$ cat config.mk
export PLATFORM = ihp-sg13g2
export DESIGN_NAME = uart_rx_flat
export DESIGN_NICKNAME = d
export VERILOG_FILES = /design/src/rtl/uart_rx_if.sv /design/src/rtl/uart_rx.sv /design/src/flat_wrapper.sv
export SDC_FILE = /design/constraint.sdc
export NUM_CORES = 1
export LEC_CHECK = 0
export ABC_AREA = 1
export ABC_CLOCK_PERIOD_IN_PS = 1900
export CAP_MARGIN = 5
export CORE_ASPECT_RATIO = 1.25
export CORE_MARGIN = 20
export CORE_UTILIZATION = 55
export CTS_BUF_LIST = sg13g2_buf_16
export CTS_CLUSTER_DIAMETER = 200
export DETAILED_ROUTE_END_ITERATION = 10
export DONT_BUFFER_PORTS = 1
export GPL_TIMING_DRIVEN = 1
export PLACE_DENSITY = 0.86
export SYNTH_ARGS = -nofsm -noshare
export SYNTH_HDL_FRONTEND = slang
export SYNTH_SLANG_ARGS = --single-unit
$ cat constraint.sdc
create_clock -name i_clk -period 1.9 [get_ports i_clk]
set_input_delay 0.38 -clock i_clk [delete_from_list [all_inputs] [get_ports i_clk]]
set_output_delay 0.38 -clock i_clk [all_outputs]
set_load 0.1 [all_outputs]
$ cat src/rtl/uart_rx_if.sv
// Receive-side UART bus: serial line and consumer handshake in, byte and status out.
// The slave modport is the receiver; the master modport is the line driver and consumer.
`timescale 1ns/1ps

interface uart_rx_if #(
  parameter int DATA_BITS = 8
);
  logic                 i_rx;
  logic                 i_rx_ack;
  logic [DATA_BITS-1:0] o_rx_data;
  logic                 o_rx_valid;
  logic                 o_frame_err;
  logic                 o_overrun;

  modport slave (
    input  i_rx,
    input  i_rx_ack,
    output o_rx_data,
    output o_rx_valid,
    output o_frame_err,
    output o_overrun
  );

  modport master (
    output i_rx,
    output i_rx_ack,
    input  o_rx_data,
    input  o_rx_valid,
    input  o_frame_err,
    input  o_overrun
  );
endinterface

$ cat src/rtl/uart_rx.sv
// 8N1 UART receiver. Oversamples the synchronised line, takes a 3-sample majority vote
// mid-bit and delivers each byte through a valid/ack handshake with framing and overrun flags.
`timescale 1ns/1ps

module uart_rx #(
  parameter int DATA_BITS  = 8,
  parameter int OVERSAMPLE = 16,
  parameter int CLK_DIV    = 81
) (
  input  logic     i_clk,
  input  logic     i_rst_n,
  uart_rx_if.slave bus
);

  localparam int DIV_W = (CLK_DIV > 1) ? $clog2(CLK_DIV) : 1;
  localparam int CNT_W = $clog2(OVERSAMPLE);
  localparam int BIT_W = (DATA_BITS > 1) ? $clog2(DATA_BITS) : 1;

  localparam logic [DIV_W-1:0] DIV_LAST = DIV_W'(CLK_DIV - 1);
  localparam logic [CNT_W-1:0] CNT_LAST = CNT_W'(OVERSAMPLE - 1);
  localparam logic [CNT_W-1:0] CNT_S0   = CNT_W'(OVERSAMPLE / 2 - 1);
  localparam logic [CNT_W-1:0] CNT_S1   = CNT_W'(OVERSAMPLE / 2);
  localparam logic [CNT_W-1:0] CNT_S2   = CNT_W'(OVERSAMPLE / 2 + 1);
  localparam logic [BIT_W-1:0] BIT_LAST = BIT_W'(DATA_BITS - 1);

  if ((OVERSAMPLE % 2) != 0 || OVERSAMPLE < 8) begin : g_bad_oversample
    $error("uart_rx: OVERSAMPLE must be even and at least 8");
  end

  typedef enum logic [2:0] {
    S_IDLE,
    S_START,
    S_DATA,
    S_STOP,
    S_WAIT_HIGH
  } state_t;

  logic                 r_sync1;
  logic                 r_line;
  logic [DIV_W-1:0]     r_div;
  state_t               r_state;
  logic [CNT_W-1:0]     r_tick_cnt;
  logic [BIT_W-1:0]     r_bit_idx;
  logic [2:0]           r_samp;
  logic [DATA_BITS-1:0] r_shift;
  logic [DATA_BITS-1:0] r_rx_data;
  logic                 r_rx_valid;
  logic                 r_frame_err;
  logic                 r_overrun;

  logic                 w_tick;
  logic                 w_vote_bit;
  logic                 w_vote_stop;
  logic                 w_sampling;
  state_t               w_state_nxt;
  logic [CNT_W-1:0]     w_cnt_nxt;
  logic [BIT_W-1:0]     w_bit_nxt;
  logic                 w_shift_en;
  logic                 w_load;

  function automatic logic maj3(input logic a, input logic b, input logic c);
    return (a & b) | (a & c) | (b & c);
  endfunction

  // NOTE: the synchroniser resets to 1 (idle line) so release from reset never looks like a start bit.
  always_ff @(posedge i_clk or negedge i_rst_n) begin
    if (!i_rst_n) begin
      r_sync1 <= 1'b1;
      r_line  <= 1'b1;
    end else begin
      r_sync1 <= bus.i_rx;
      r_line  <= r_sync1;
    end
  end

  assign w_tick = (r_div == DIV_LAST);

  always_ff @(posedge i_clk or negedge i_rst_n) begin
    if (!i_rst_n) begin
      r_div <= '0;
    end else begin
      r_div <= w_tick ? '0 : r_div + 1'b1;
    end
  end

  // The stop-bit vote is taken on the third sample's own tick, so that sample comes straight from the line.
  assign w_vote_bit  = maj3(r_samp[0], r_samp[1], r_samp[2]);
  assign w_vote_stop = maj3(r_samp[0], r_samp[1], r_line);
  assign w_sampling  = (r_state == S_START) || (r_state == S_DATA) || (r_state == S_STOP);

  always_ff @(posedge i_clk or negedge i_rst_n) begin
    if (!i_rst_n) begin
      r_state    <= S_IDLE;
      r_tick_cnt <= '0;
      r_bit_idx  <= '0;
    end else begin
      r_state    <= w_state_nxt;
      r_tick_cnt <= w_cnt_nxt;
      r_bit_idx  <= w_bit_nxt;
    end
  end

  // NOTE: every output of this block gets a default first, so no path can infer a latch.
  always_comb begin
    w_state_nxt = r_state;
    w_cnt_nxt   = r_tick_cnt;
    w_bit_nxt   = r_bit_idx;
    w_shift_en  = 1'b0;
    w_load      = 1'b0;
    if (w_tick) begin
      case (r_state)
        S_IDLE: begin
          if (!r_line) begin
            w_state_nxt = S_START;
            w_cnt_nxt   = '0;
          end
        end
        S_START: begin
          if (r_tick_cnt == CNT_LAST) begin
            w_cnt_nxt = '0;
            if (w_vote_bit) begin
              w_state_nxt = S_IDLE;
            end else begin
              w_state_nxt = S_DATA;
              w_bit_nxt   = '0;
            end
          end else begin
            w_cnt_nxt = r_tick_cnt + 1'b1;
          end
        end
        S_DATA: begin
          if (r_tick_cnt == CNT_LAST) begin
            w_shift_en = 1'b1;
            w_cnt_nxt  = '0;
            if (r_bit_idx == BIT_LAST) begin
              w_state_nxt = S_STOP;
            end else begin
              w_bit_nxt = r_bit_idx + 1'b1;
            end
          end else begin
            w_cnt_nxt = r_tick_cnt + 1'b1;
          end
        end
        S_STOP: begin
          // Leave mid-stop-bit so a back-to-back start edge is caught on time.
          if (r_tick_cnt == CNT_S2) begin
            w_load      = 1'b1;
            w_cnt_nxt   = '0;
            w_state_nxt = w_vote_stop ? S_IDLE : S_WAIT_HIGH;
          end else begin
            w_cnt_nxt = r_tick_cnt + 1'b1;
          end
        end
        S_WAIT_HIGH: begin
          if (r_line) begin
            w_state_nxt = S_IDLE;
          end
        end
        default: begin
          w_state_nxt = S_IDLE;
        end
      endcase
    end
  end

  always_ff @(posedge i_clk or negedge i_rst_n) begin
    if (!i_rst_n) begin
      r_samp  <= 3'b111;
      r_shift <= '0;
    end else begin
      if (w_tick && w_sampling) begin
        if (r_tick_cnt == CNT_S0) r_samp[0] <= r_line;
        if (r_tick_cnt == CNT_S1) r_samp[1] <= r_line;
        if (r_tick_cnt == CNT_S2) r_samp[2] <= r_line;
      end
      if (w_shift_en) begin
        r_shift <= {w_vote_bit, r_shift[DATA_BITS-1:1]};
      end
    end
  end

  // A load wins over a same-cycle ack; an unacknowledged byte being replaced raises overrun.
  always_ff @(posedge i_clk or negedge i_rst_n) begin
    if (!i_rst_n) begin
      r_rx_data   <= '0;
      r_rx_valid  <= 1'b0;
      r_frame_err <= 1'b0;
      r_overrun   <= 1'b0;
    end else if (w_load) begin
      r_rx_data   <= r_shift;
      r_rx_valid  <= 1'b1;
      r_frame_err <= ~w_vote_stop;
      if (r_rx_valid && !bus.i_rx_ack) begin
        r_overrun <= 1'b1;
      end
    end else if (bus.i_rx_ack && r_rx_valid) begin
      r_rx_valid <= 1'b0;
      r_overrun  <= 1'b0;
    end
  end

  assign bus.o_rx_data   = r_rx_data;
  assign bus.o_rx_valid  = r_rx_valid;
  assign bus.o_frame_err = r_frame_err;
  assign bus.o_overrun   = r_overrun;

endmodule
$ cat src/flat_wrapper.sv
// flat-port wrapper written by rule: the top's interface ports become plain ports
module uart_rx_flat 
#(
  parameter int DATA_BITS  = 8,
  parameter int OVERSAMPLE = 16,
  parameter int CLK_DIV    = 81
)
  (i_clk, i_rst_n, bus_i_rx, bus_i_rx_ack, bus_o_rx_data, bus_o_rx_valid, bus_o_frame_err, bus_o_overrun);
  uart_rx_if #(.DATA_BITS(DATA_BITS)) bus_i ();
  input  logic i_clk;
  input  logic i_rst_n;
  input wire logic [$bits(bus_i.i_rx)-1:0] bus_i_rx;
  input wire logic [$bits(bus_i.i_rx_ack)-1:0] bus_i_rx_ack;
  output wire logic [$bits(bus_i.o_rx_data)-1:0] bus_o_rx_data;
  output wire logic [$bits(bus_i.o_rx_valid)-1:0] bus_o_rx_valid;
  output wire logic [$bits(bus_i.o_frame_err)-1:0] bus_o_frame_err;
  output wire logic [$bits(bus_i.o_overrun)-1:0] bus_o_overrun;
  assign bus_i.i_rx = bus_i_rx;
  assign bus_i.i_rx_ack = bus_i_rx_ack;
  assign bus_o_rx_data = bus_i.o_rx_data;
  assign bus_o_rx_valid = bus_i.o_rx_valid;
  assign bus_o_frame_err = bus_i.o_frame_err;
  assign bus_o_overrun = bus_i.o_overrun;
  uart_rx #(.DATA_BITS(DATA_BITS), .OVERSAMPLE(OVERSAMPLE), .CLK_DIV(CLK_DIV)) u_core (.i_clk(i_clk), .i_rst_n(i_rst_n), .bus(bus_i));
endmodule
# == After elaboration in Yosys (flattened, before gate mapping) ==
# Index checks and enable logic that the tools add are counted.
# op_classes
eq_ne,19
div_mod_pow,0
shifts,0
reduce_logical,18
addsub,3
n_bitwise,10
n_mul,0
n_mux,29
order_cmp,0
# ops
op,count
3-bit two-way mux,11
2-bit != test (second input constant),8
3-bit one-hot mux with 5 select lines,1
4-bit equality test (second input constant),3
4-bit two-way mux,3
4-bit one-hot mux with 3 select lines,1
1-bit two-way mux,10
2-bit AND reduction,4
7-bit by 1-bit adder with 7-bit output (second input constant),1
7-bit equality test (second input constant),1
7-bit two-way mux,1
7-bit AND reduction,1
3-bit by 2-bit equality test with 1-bit output (second input constant),2
3-bit equality test (second input constant),2
3-bit one-hot mux with 2 select lines,1
6-bit AND reduction,1
1-bit bitwise AND,5
4-bit by 1-bit adder with 4-bit output (second input constant),1
4-bit by 3-bit equality test with 1-bit output (second input constant),1
1-bit OR,4
2-bit nonzero test,2
3-bit by 1-bit adder with 3-bit output (second input constant),1
3-bit by 1-bit equality test with 1-bit output (second input constant),1
1-bit logical AND,3
9 further kinds,10
# totals
latchBits,0
rom_bits,0
ff_bits,41
output_inout_bits,11
wordCells,93
ram_bits,0
memories,0

# == Depth between registers and ports, before layout ==
# Gate-level depths: netlist of the first run.
# logic_depth
word_depth,6
depth_mapped,10

# == Worst setup path before layout of the first run ==
# Ideal clock, no wire load.
# synth_path
path_kind,register to register
from,register u_core.r_state[2]
to,register u_core.r_bit_idx[0]
slack_ns,0.964
synth_period_minus_slack_ns,0.936
setup_time_ns,0.119
required_ns,1.781
arrival_ns,0.816
path_buffers,0
path_stages_with_launch,11
path_cell_list,dfrbpq_1 -> inv_4 -> nand2_2 -> nor2_1 -> nor2_1 -> inv_1 -> nand2_2 -> nor2_2 -> nand2_1 -> nand2_1 -> nand2_1
# synth_via
elab_chain_cells,3
elab_cells_between_ends,9
# synth_lines
element,line_no,source
start: declaration,uart_rx.sv:41,state_t r_state;
start signal: assignment,uart_rx.sv:97,r_state <= w_state_nxt;
3-bit by 1-bit equality test with 1-bit output / 3-bit by 2-bit equality test with 1-bit output (equally long branches),uart_rx.sv:111,case (r_state)
2-bit != test (no source line) / 2-bit nonzero test (equally long branches),n/a,
6-bit AND reduction (no source line),n/a,
end signal: assignment,uart_rx.sv:99,r_bit_idx <= w_bit_nxt;
end: declaration,uart_rx.sv:43,logic [BIT_W-1:0] r_bit_idx;
# Several ways; a longest one is shown, not always the timed one.
# A chain may end at the register's enable or synchronous reset.

# == Final worst setup path of the first run ==
# layout_path
from,register u_core.r_tick_cnt[0]
to,register u_core.r_shift[6]
# layout_via
elab_chain_cells,4
# layout_lines
element,line_no,source
start: declaration,uart_rx.sv:42,logic [CNT_W-1:0] r_tick_cnt;
start signal: assignment,uart_rx.sv:98,r_tick_cnt <= w_cnt_nxt;
4-bit equality test,uart_rx.sv:132,if (r_tick_cnt == CNT_LAST) begin
1-bit two-way mux,uart_rx.sv:132,
1-bit two-way mux,uart_rx.sv:111,
1-bit two-way mux,uart_rx.sv:110,if (w_tick) begin
end signal: assignment,uart_rx.sv:177,"r_shift <= {w_vote_bit, r_shift[DATA_BITS-1:1]};"
end: declaration,uart_rx.sv:45,logic [DATA_BITS-1:0] r_shift;
# No other way between the ends.

==> flow_metrics.env, run 1 <==
export IMPL_outcome="finished clean"
export IMPL_hold_buffers=0
export IMPL_ioPinCount=15
export IMPL_start_kind="register"
export IMPL_grt_total_usage_pct=5.26
export IMPL_timing_final_ws_setup_ps=588
export IMPL_synth_area_um2=3600
export IMPL_combPwrFrac_pct=0.2
export IMPL_synth_warnings=1
export IMPL_pwr_share_clk_pct=45.4
export IMPL_yosys_cell_types_count=26
export IMPL_htree_levels=3
export IMPL_final_max_slew_viol_count=0
export IMPL_tapCellCount=0
export IMPL_first_global_vias=1513
export IMPL_drive_gt1_share_pct=11.8
export IMPL_die_h_um=130
export IMPL_synth_compound_area_share_pct=8.31
export IMPL_avgSynthCellArea_um2=15.7
export IMPL_timing_final_crit_share_pct=69.0
export IMPL_yosys_area_share_simple_pct=28.3
export IMPL_setup_viol=0
export IMPL_cts_root_buf="buf_16"
export IMPL_syn_nets=233
export IMPL_port_buffers=0
export IMPL_critPathKind="register to register"
export IMPL_skew_ps=1.61
export IMPL_synthXorXnorAreaFrac_pct=0.806
export IMPL_ctsResizeCount=0
export IMPL_rows=23
export IMPL_grt_max_degree=42
export IMPL_worstPathRequired_ps=1920
export IMPL_max_slew_margin_pct=81.3
export IMPL_worstMarginPinSlew_ps=469
export IMPL_grt_antenna_before_repair=0
export IMPL_vias_per_cell=5.95
export IMPL_vias=1457
export IMPL_drv_cap=0
export IMPL_p_per_area_nw_per_um2=532
export IMPL_cts_buffers_inserted=9
export IMPL_max_vdd_ir_drop_v=0.00532
export IMPL_post_route_drc_count=0
export IMPL_fin_nets=244
export IMPL_muxShareOfSynthArea_pct=1.01
export IMPL_drv_fanout=0
export IMPL_synth_seq_cells=41
export IMPL_post_cts_setup_buffers=0
export IMPL_clkSlewWorstSetupHoldPaths_ps=20
export IMPL_p_leak_uw=0.164
export IMPL_ant_nets=0
export IMPL_cp_arrival_ps=1330
export IMPL_hpwl_um=3670
export IMPL_wl_per_cell_um=20.7
export IMPL_gp_congestion=0.467
export IMPL_grt_pass1_wl_um=8580
export IMPL_fp_dieW_um=112
export IMPL_initial_core_util_pct=57.5
export IMPL_die_area_um2=14700
export IMPL_pwr_share_seq_pct=54.4
export IMPL_switchingPower_uw=277
export IMPL_cts_tree="done"
export IMPL_insertion_delay_ps=160
export IMPL_p_int_uw=1860
export IMPL_fill_cells=314
export IMPL_rsz0062_at_grt="false"
export IMPL_max_freq_mhz=762
export IMPL_first_iter_violations=101
export IMPL_dp_slack_ps=635
export IMPL_clock_path_buffers=2
export IMPL_routed_wl_um=5080
export IMPL_core_region_area_um2=6260
export IMPL_cts_num_sinks=41
export IMPL_synth_comb_area_leader="simple AND/OR/NAND/NOR gates"
export IMPL_yosysSeqAreaShare_pct=55.8
export IMPL_worst_hold_path_type="register to register"
export IMPL_timing_final_hold_violations=0
export IMPL_dr_pass1_iters=4
export IMPL_path_max_fanout=8
export IMPL_grt_remaining_overflow=0
export IMPL_sw_frac_of_total_pct=13.0
export IMPL_area_growth_syn_to_layout_pct=11.7
export IMPL_worstSetupEndpointType="register"
export IMPL_fin_tns_setup_ps=0
export IMPL_synth_cells=229
export IMPL_fin_crit_ps=1310
export IMPL_diodes=0
## cells in the mapped netlist (all sizes together)
master   n  area share (%)
nand3b   1            0.35
nor2    29             6.7
nand4    2            0.60
inv     26             4.3
nand3   14             3.5
a22oi    2            0.60
o21ai   23             5.8
xnor2    2            0.81
nor3     7             2.0
nand2   59              13
or2      1            0.25
buf      4             1.5
nor2b    5             1.4
mux2     2             1.0
nand2b   3            0.76
a21oi    7             1.9
and3     1            0.35
dfrbpq  41              56
## power groups by stage
stage | registers (µW) | logic [µW] | clock network (µW)
finish | 1160 | 3.35 | 972
global route | 1160 | 3.71 | 1010
CTS | 1160 | 3.29 | 986
detailed placement | 1170 | 3.28 | 0
global placement | 1170 | 3.03 | 0
floorplan | 1170 | 2.66 | 0
## final timing paths
path	startpoint	end	slack, ps	depth (start not counted)
worst max-delay path	u_core.r_tick_cnt[0]$_DFFE_PN0P_	u_core.r_shift[6]$_DFFE_PN0P_	590	5
worst min-delay path	u_core.r_sync1$_DFF_PN1_	u_core.r_line$_DFF_PN1_	190	0
worst max register to register	u_core.r_tick_cnt[0]$_DFFE_PN0P_	u_core.r_shift[6]$_DFFE_PN0P_	590	5
worst min register to register	u_core.r_sync1$_DFF_PN1_	u_core.r_line$_DFF_PN1_	190	0
max in group asynchronous	i_rst_n	u_core.r_samp[1]$_DFFE_PN1P_	1550	0
min in group asynchronous	i_rst_n	u_core.r_div[0]$_DFF_PN0_	320	0
## placed cells by master (no fill, tap or decap), drive strengths merged
cell and n:
xnor2 2, a21oi 7, inv 33, nor3 7
or2 1, nand2b 3, nor2 29, and3 1
nor2b 5, dfrbpq 41, o21ai 23, buf 13
mux2 2, nand3b 1, nand3 14, a22oi 2
nand2 59, nand4 2
## metrics by stage
step / total power (µW) / hold slack (ps) / util, % / cells / cell area, µm²
finish: 2140 / 190 / 64.3 / 245 / 4020
global route: 2180 / 196 / 64.3 / 245 / 4020
CTS: 2150 / 191 / 64.3 / 245 / 4020
detailed placement: 1180 / 184 / 57.1 / 229 / 3580
global placement: 1170 / 186 / 57.1 / 229 / 3580
floorplan: 1170 / 184 / - / 229 / 3600
## cells by family after synthesis
family,Yosys count
compound gates,32
flops,41
mux,2
xor+xnor,2
simple gates,122
buf+inv,30
## worst max-delay path: stages, from the launching register on
cell and delay (ps):
dfrbpq_1 230, nand2_2 110, nor3_1 170, nand3_1 320
buf_1 210, o21ai_1 120
## layer usage
layer | share of wire, % | wire, µm | GRT usage (%)
Metal5 | 0 | 0 | 0
Metal4 | 3.2 | 162 | 0.258
Metal3 | 41 | 2070 | 7.67
Metal2 | 56 | 2850 | 13.9
## layout make-up
| type | instances | area [µm²] | share of cell area (%) |
|---|---|---|---|
| Sequential cell | 41 | 2010 | 49.9 |
| Multi-Input combinational cell | 158 | 1380 | 34.4 |
| Clock buffer | 9 | 408 | 10.1 |
| Inverter | 26 | 154 | 3.83 |
| Clock inverter | 7 | 38.1 | 0.947 |
| Timing Repair Buffer | 4 | 29.0 | 0.722 |
## flip-flops by register name, summed over array words and instances (netlist names), 3 cells and up
name	cells
u_core.bus.o_rx_data	8
u_core.r_shift	8
u_core.r_div	7
u_core.r_tick_cnt	4
u_core.r_bit_idx	3
u_core.r_samp	3
u_core.r_state	3
No activity file was read; power rests on OpenSTA's default activity.
==> run 2: changes to the inputs <==
--- a/config.mk
+++ b/config.mk
@@ -6,7 +6,7 @@
 export NUM_CORES = 1
 export LEC_CHECK = 0
 export ABC_AREA = 1
-export ABC_CLOCK_PERIOD_IN_PS = 1900
+export ABC_CLOCK_PERIOD_IN_PS = 1400
 export CAP_MARGIN = 5
 export CORE_ASPECT_RATIO = 1.25
 export CORE_MARGIN = 20
==> constraint.sdc (replaced) <==
create_clock -name i_clk -period 1.4 [get_ports i_clk]
set_input_delay 0.28 -clock i_clk [delete_from_list [all_inputs] [get_ports i_clk]]
set_output_delay 0.28 -clock i_clk [all_outputs]
set_load 0.1 [all_outputs]
==> run 2 against run 1 <==
  * Sequential power increased by 36%
  * Wire length shrank 5.4%
  * Via count shrank 1.7%
  * Clock skew about the same
  * Final cell count grew 0.82%
  * Sequential share of layout area shrank 0.22 points
  * Utilization grew 0.29 points
  * Clock power increased by 37%
  * Hold slack worse by 21 ps
==> flow_metrics.env, run 2 (synthesis gave the netlist of run 1 again) <==
export IMPL_fin_nets=246
export IMPL_dr_pass1_iters=4
export IMPL_outcome="finished clean"
export IMPL_initial_core_util_pct=57.5
export IMPL_worstMarginPinSlew_ps=458
export IMPL_gp_congestion=0.466
export IMPL_start_kind="register"
export IMPL_clkSlewWorstSetupHoldPaths_ps=20
export IMPL_cp_arrival_ps=1240
export IMPL_drv_fanout=0
export IMPL_max_vdd_ir_drop_v=0.00654
export IMPL_fill_cells=292
export IMPL_slowest_delay_ps=250
export IMPL_max_slew_margin_pct=81.8
export IMPL_routed_wl_um=4810
export IMPL_fin_tns_setup_ps=0
export IMPL_path_cells="inv_4 -> nand3_1 -> nor2_2 -> nand3_1 -> buf_1 -> o21ai_1"
export IMPL_port_buffers=0
export IMPL_ant_nets=0
export IMPL_hold_buffers=0
export IMPL_htree_levels=3
export IMPL_vias_per_cell=5.80
export IMPL_holdWs_ps=169
export IMPL_grt_remaining_overflow=0
export IMPL_rsz0062_at_grt="false"
export IMPL_setup_viol=0
export IMPL_max_freq_mhz=819
export IMPL_ioPinCount=15
export IMPL_vias=1432
export IMPL_critPathKind="register to register"
export IMPL_timing_final_hold_violations=0
export IMPL_first_global_vias=1421
export IMPL_clock_path_buffers=2
export IMPL_post_cts_setup_buffers=0
export IMPL_core_region_area_um2=6260
export IMPL_p_per_area_nw_per_um2=720
export IMPL_grt_pass1_wl_um=7990
export IMPL_crit_top_cell="nand3_1"
export IMPL_hpwl_um=3450
export IMPL_cts_root_buf="buf_16"
export IMPL_r2r_slack_ps=180
export IMPL_path_max_fanout=8
export IMPL_drive_gt1_share_pct=12.6
export IMPL_p_leak_uw=0.166
export IMPL_worstPathRequired_ps=1420
export IMPL_timing_final_crit_share_pct=87.3
export IMPL_first_iter_violations=71
export IMPL_diodes=0
export IMPL_final_cell_mix="53 x nand2_1, 41 x dfrbpq_1, 30 x inv_1"
export IMPL_grt_antenna_before_repair=0
export IMPL_skew_ps=1.87
export IMPL_area_growth_syn_to_layout_pct=12.2
export IMPL_die_area_um2=14700
export IMPL_fp_dieW_um=112
export IMPL_worstSetupEndpointType="register"
export IMPL_tapCellCount=0
export IMPL_grt_total_usage_pct=4.93
export IMPL_worst_hold_path_type="input port to register"
export IMPL_ctsResizeCount=0
export IMPL_final_common_cell="nand2_1"
export IMPL_wl_per_cell_um=19.5
export IMPL_slowest_stage="nand3_1"
export IMPL_grt_max_degree=42
export IMPL_drv_cap=0
export IMPL_cts_buffers_inserted=9
export IMPL_post_route_drc_count=0
export IMPL_final_max_slew_viol_count=0
export IMPL_rows=23
export IMPL_die_h_um=130
export IMPL_cts_tree="done"
export IMPL_insertion_delay_ps=160
export IMPL_cts_num_sinks=41
export IMPL_fin_crit_ps=1220
==> run 2: changes by cell type in the layout (fill, tap and decap cells not counted), sizes merged <==
cell	change
buf	+2
==> run 2: report_power, final <==
group / internal (µW) / switching [µW] / total [µW]
sequential: 1580 / 1.36 / 1580
combinational: 1.79 / 2.55 / 4.36
clock: 948 / 379 / 1330
==> run 2: stage by stage <==
stage	std cells	area [µm²]	setup WS (ps)	power (µW)	util, %
3_3_place_gp	231	3590	243	1590	57.4
2_1_floorplan	229	3600	464	1590	-
5_1_grt	247	4040	78.4	2980	64.6
6_report	247	4040	178	2910	64.6
4_1_cts	247	4040	177	2930	64.6
3_5_place_dp	231	3590	207	1590	57.4
==> run 2: final timing paths <==
kind | depth (start not counted) | start | endpoint
max reg2reg | 6 | u_core.r_div[5]$_DFF_PN0_ | u_core.r_shift[4]$_DFFE_PN0P_
max in group asynchronous | 0 | i_rst_n | u_core.bus.o_rx_data[1]$_DFFE_PN0P_
min reg2reg | 0 | u_core.r_sync1$_DFF_PN1_ | u_core.r_line$_DFF_PN1_
min in group asynchronous | 0 | i_rst_n | u_core.r_div[3]$_DFF_PN0_
max | 6 | u_core.r_div[5]$_DFF_PN0_ | u_core.r_shift[4]$_DFFE_PN0P_
min | 1 | bus_i_rx | u_core.r_sync1$_DFF_PN1_
==> run 2: area by class of cell <==
type / instances / area [µm²] / share of cell area [%]
Clock buffer: 9 / 408 / 10.1
Clock inverter: 7 / 38.1 / 0.943
Timing Repair Buffer: 6 / 47.2 / 1.17
Sequential cell: 41 / 2010 / 49.7
Inverter: 26 / 154 / 3.82
Multi-Input combinational cell: 158 / 1380 / 34.3
==> run 2: routing by layer <==
metal | up-vias | GRT usage (%) | wire length (µm)
Metal1 | 795 | - | -
Metal2 | 621 | 13.1 | 2760
Metal3 | 16 | 7.30 | 2000
Metal4 | 0 | 0 | 57
Metal5 | - | 0 | 0
==> run 2: critical path: cells and delay by family (launching register included) <==
family	cells	cell delay, ps
flip-flops	1	200
AO/OA/AOI/OAI	1	130
AND/OR/NAND/NOR	3	520
buffers and inverters	2	230
==> run 3: changes to the inputs <==
--- a/config.mk
+++ b/config.mk
@@ -17,6 +17,7 @@
 export DONT_BUFFER_PORTS = 1
 export GPL_TIMING_DRIVEN = 1
 export PLACE_DENSITY = 0.86
+export REMOVE_ABC_BUFFERS = 1
 export SYNTH_ARGS = -nofsm -noshare
 export SYNTH_HDL_FRONTEND = slang
 export SYNTH_SLANG_ARGS = --single-unit
==> run 3 against run 2 <==
  * Via count increased by 0.56%
  * Setup slack got worse by 15 ps
  * Flip-flop and latch count unchanged
  * Critical endpoint is now u_core.bus.o_frame_err$_DFFE_PN0P_
  * First-iteration DRC count up 49%
  * Critical path depth grew 1
  * Utilization is the same
==> flow_metrics.env, run 3 (synthesis gave the netlist of run 1 again) <==
export IMPL_critPathBufInv=2
export IMPL_path_cells="inv_4 -> nand3_1 -> nor2_2 -> nand3_1 -> buf_1 -> nand2_1 -> o21ai_1"
export IMPL_vias_per_cell=5.83
export IMPL_wl_per_cell_um=20.5
export IMPL_fin_nets=246
export IMPL_startpoint="u_core.r_div[5]$_DFF_PN0_"
export IMPL_area_growth_syn_to_layout_pct=12.2
export IMPL_fp_dieW_um=112
export IMPL_crit_cells=7
export IMPL_post_route_drc_count=0
export IMPL_p_leak_uw=0.168
export IMPL_wl_metal4_um=153
export IMPL_worstPathRequired_ps=1440
export IMPL_clkSlewWorstSetupHoldPaths_ps=20
export IMPL_rr_worst_depth=7
export IMPL_path_max_fanout=8
export IMPL_outcome="finished clean"
export IMPL_p_per_area_nw_per_um2=721
export IMPL_setup_viol=0
export IMPL_fin_crit_ps=1240
export IMPL_slowest_delay_ps=310
export IMPL_core_region_area_um2=6260
export IMPL_dr_pass1_iters=4
export IMPL_skew_ps=2.33
export IMPL_vias=1440
export IMPL_highest_layer="Metal4"
export IMPL_first_global_vias=1395
export IMPL_postPlaceCellArea_um2=3590
export IMPL_hpwl_um=3590
export IMPL_grt_total_usage_pct=5.12
export IMPL_rsz0062_at_grt="false"
export IMPL_post_cts_setup_buffers=0
export IMPL_cts_num_sinks=41
export IMPL_timing_final_crit_share_pct=88.3
export IMPL_cts_buffers_inserted=9
export IMPL_clock_path_buffers=2
export IMPL_wl_metal3_um=2000
export IMPL_cp_arrival_ps=1270
export IMPL_final_max_slew_viol_count=0
export IMPL_drv_fanout=0
export IMPL_initial_core_util_pct=57.5
export IMPL_grt_pass1_wl_um=8290
export IMPL_port_buffers=0
export IMPL_max_slew_margin_pct=81.7
export IMPL_worst_hold_path_type="input port to register"
export IMPL_worstMarginPinSlew_ps=458
export IMPL_hold_buffers=0
export IMPL_rows=23
export IMPL_regArea_um2=2010
export IMPL_crit_top_cell="nand3_1"
export IMPL_wl_metal2_um=2920
export IMPL_htree_levels=3
export IMPL_routed_wl_um=5070
export IMPL_gp_congestion=0.464
export IMPL_drive_gt1_share_pct=12.6
export IMPL_final_common_cell="nand2_1"
export IMPL_r2r_start="u_core.r_div[5]$_DFF_PN0_"
export IMPL_die_h_um=130
export IMPL_worstSetupEndpointType="register"
export IMPL_drv_cap=0
export IMPL_first_iter_violations=106
export IMPL_ctsResizeCount=0
export IMPL_start_kind="register"
export IMPL_worstReg2RegEnd="u_core.bus.o_frame_err$_DFFE_PN0P_"
export IMPL_max_freq_mhz=809
export IMPL_placed_cells=231
export IMPL_critPathCapture="u_core.bus.o_frame_err$_DFFE_PN0P_"
export IMPL_grt_antenna_before_repair=0
export IMPL_critPathKind="register to register"
export IMPL_ant_nets=0
export IMPL_die_area_um2=14700
export IMPL_grt_max_degree=42
export IMPL_final_area_um2=4040
export IMPL_fin_cells=247
export IMPL_timing_final_hold_violations=0
export IMPL_insertion_delay_ps=160
export IMPL_ioPinCount=15
export IMPL_max_vdd_ir_drop_v=0.00408
export IMPL_crit_family="simple AND/OR/NAND/NOR gates"
export IMPL_grt_remaining_overflow=0
export IMPL_cts_tree="done"
export IMPL_finish_utilization_pct=64.6
export IMPL_final_cell_mix="53 x nand2_1, 41 x dfrbpq_1, 30 x inv_1"
export IMPL_fin_tns_setup_ps=0
export IMPL_fill_cells=287
export IMPL_diodes=0
export IMPL_finalPower_uw=2910
export IMPL_r2r_slack_ps=160
export IMPL_slowest_stage="nand3_1"
export IMPL_cts_root_buf="buf_16"
export IMPL_multiInputGateArea_um2=1380
export IMPL_tapCellCount=0
run 3: cell counts in the layout (fill, tap and decap cells not counted):
Identical to the previous run, type by type.
run 3: area by class of cell:
class,count,area share (%)
Timing Repair Buffer,6,1.17
Inverter,26,3.82
Multi-Input combinational cell,158,34.3
Sequential cell,41,49.7
Clock inverter,7,0.943
Clock buffer,9,10.1
run 3: metal layers:
metal / track usage, % / up-vias
Metal1: - / 801
Metal2: 14.3 / 618
Metal3: 7.08 / 21
Metal4: 0 / 0
Metal5: 0 / -
run 3: where the power goes:
| part | internal [µW] | switching (µW) | total, µW |
|---|---|---|---|
| Sequential | 1580 | 1.24 | 1580 |
| Combinational | 1.80 | 2.33 | 4.14 |
| Clock | 948 | 383 | 1330 |
run 3: how the worst min path moves through the flow:
stage | slack [ps] | end | start | cells after the start
floorplan | 180 | u_core.r_line$_DFF_PN1_ | u_core.r_sync1$_DFF_PN1_ | 0
global placement | 180 | u_core.r_line$_DFF_PN1_ | u_core.r_sync1$_DFF_PN1_ | 0
detailed placement | 180 | u_core.r_line$_DFF_PN1_ | u_core.r_sync1$_DFF_PN1_ | 0
CTS | 160 | u_core.r_sync1$_DFF_PN1_ | bus_i_rx | 1
global route | 160 | u_core.r_sync1$_DFF_PN1_ | bus_i_rx | 1
finish | 170 | u_core.r_sync1$_DFF_PN1_ | bus_i_rx | 1
run 3: stage by stage:
| stage | hold WS [ps] | worst slack (ps) |
|---|---|---|
| final | 170 | 164 |
| after global placement | 185 | 251 |
| after CTS | 163 | 144 |
| after detailed placement | 184 | 148 |
| after floorplan | 184 | 180 |
| after global routing | 159 | 24.2 |
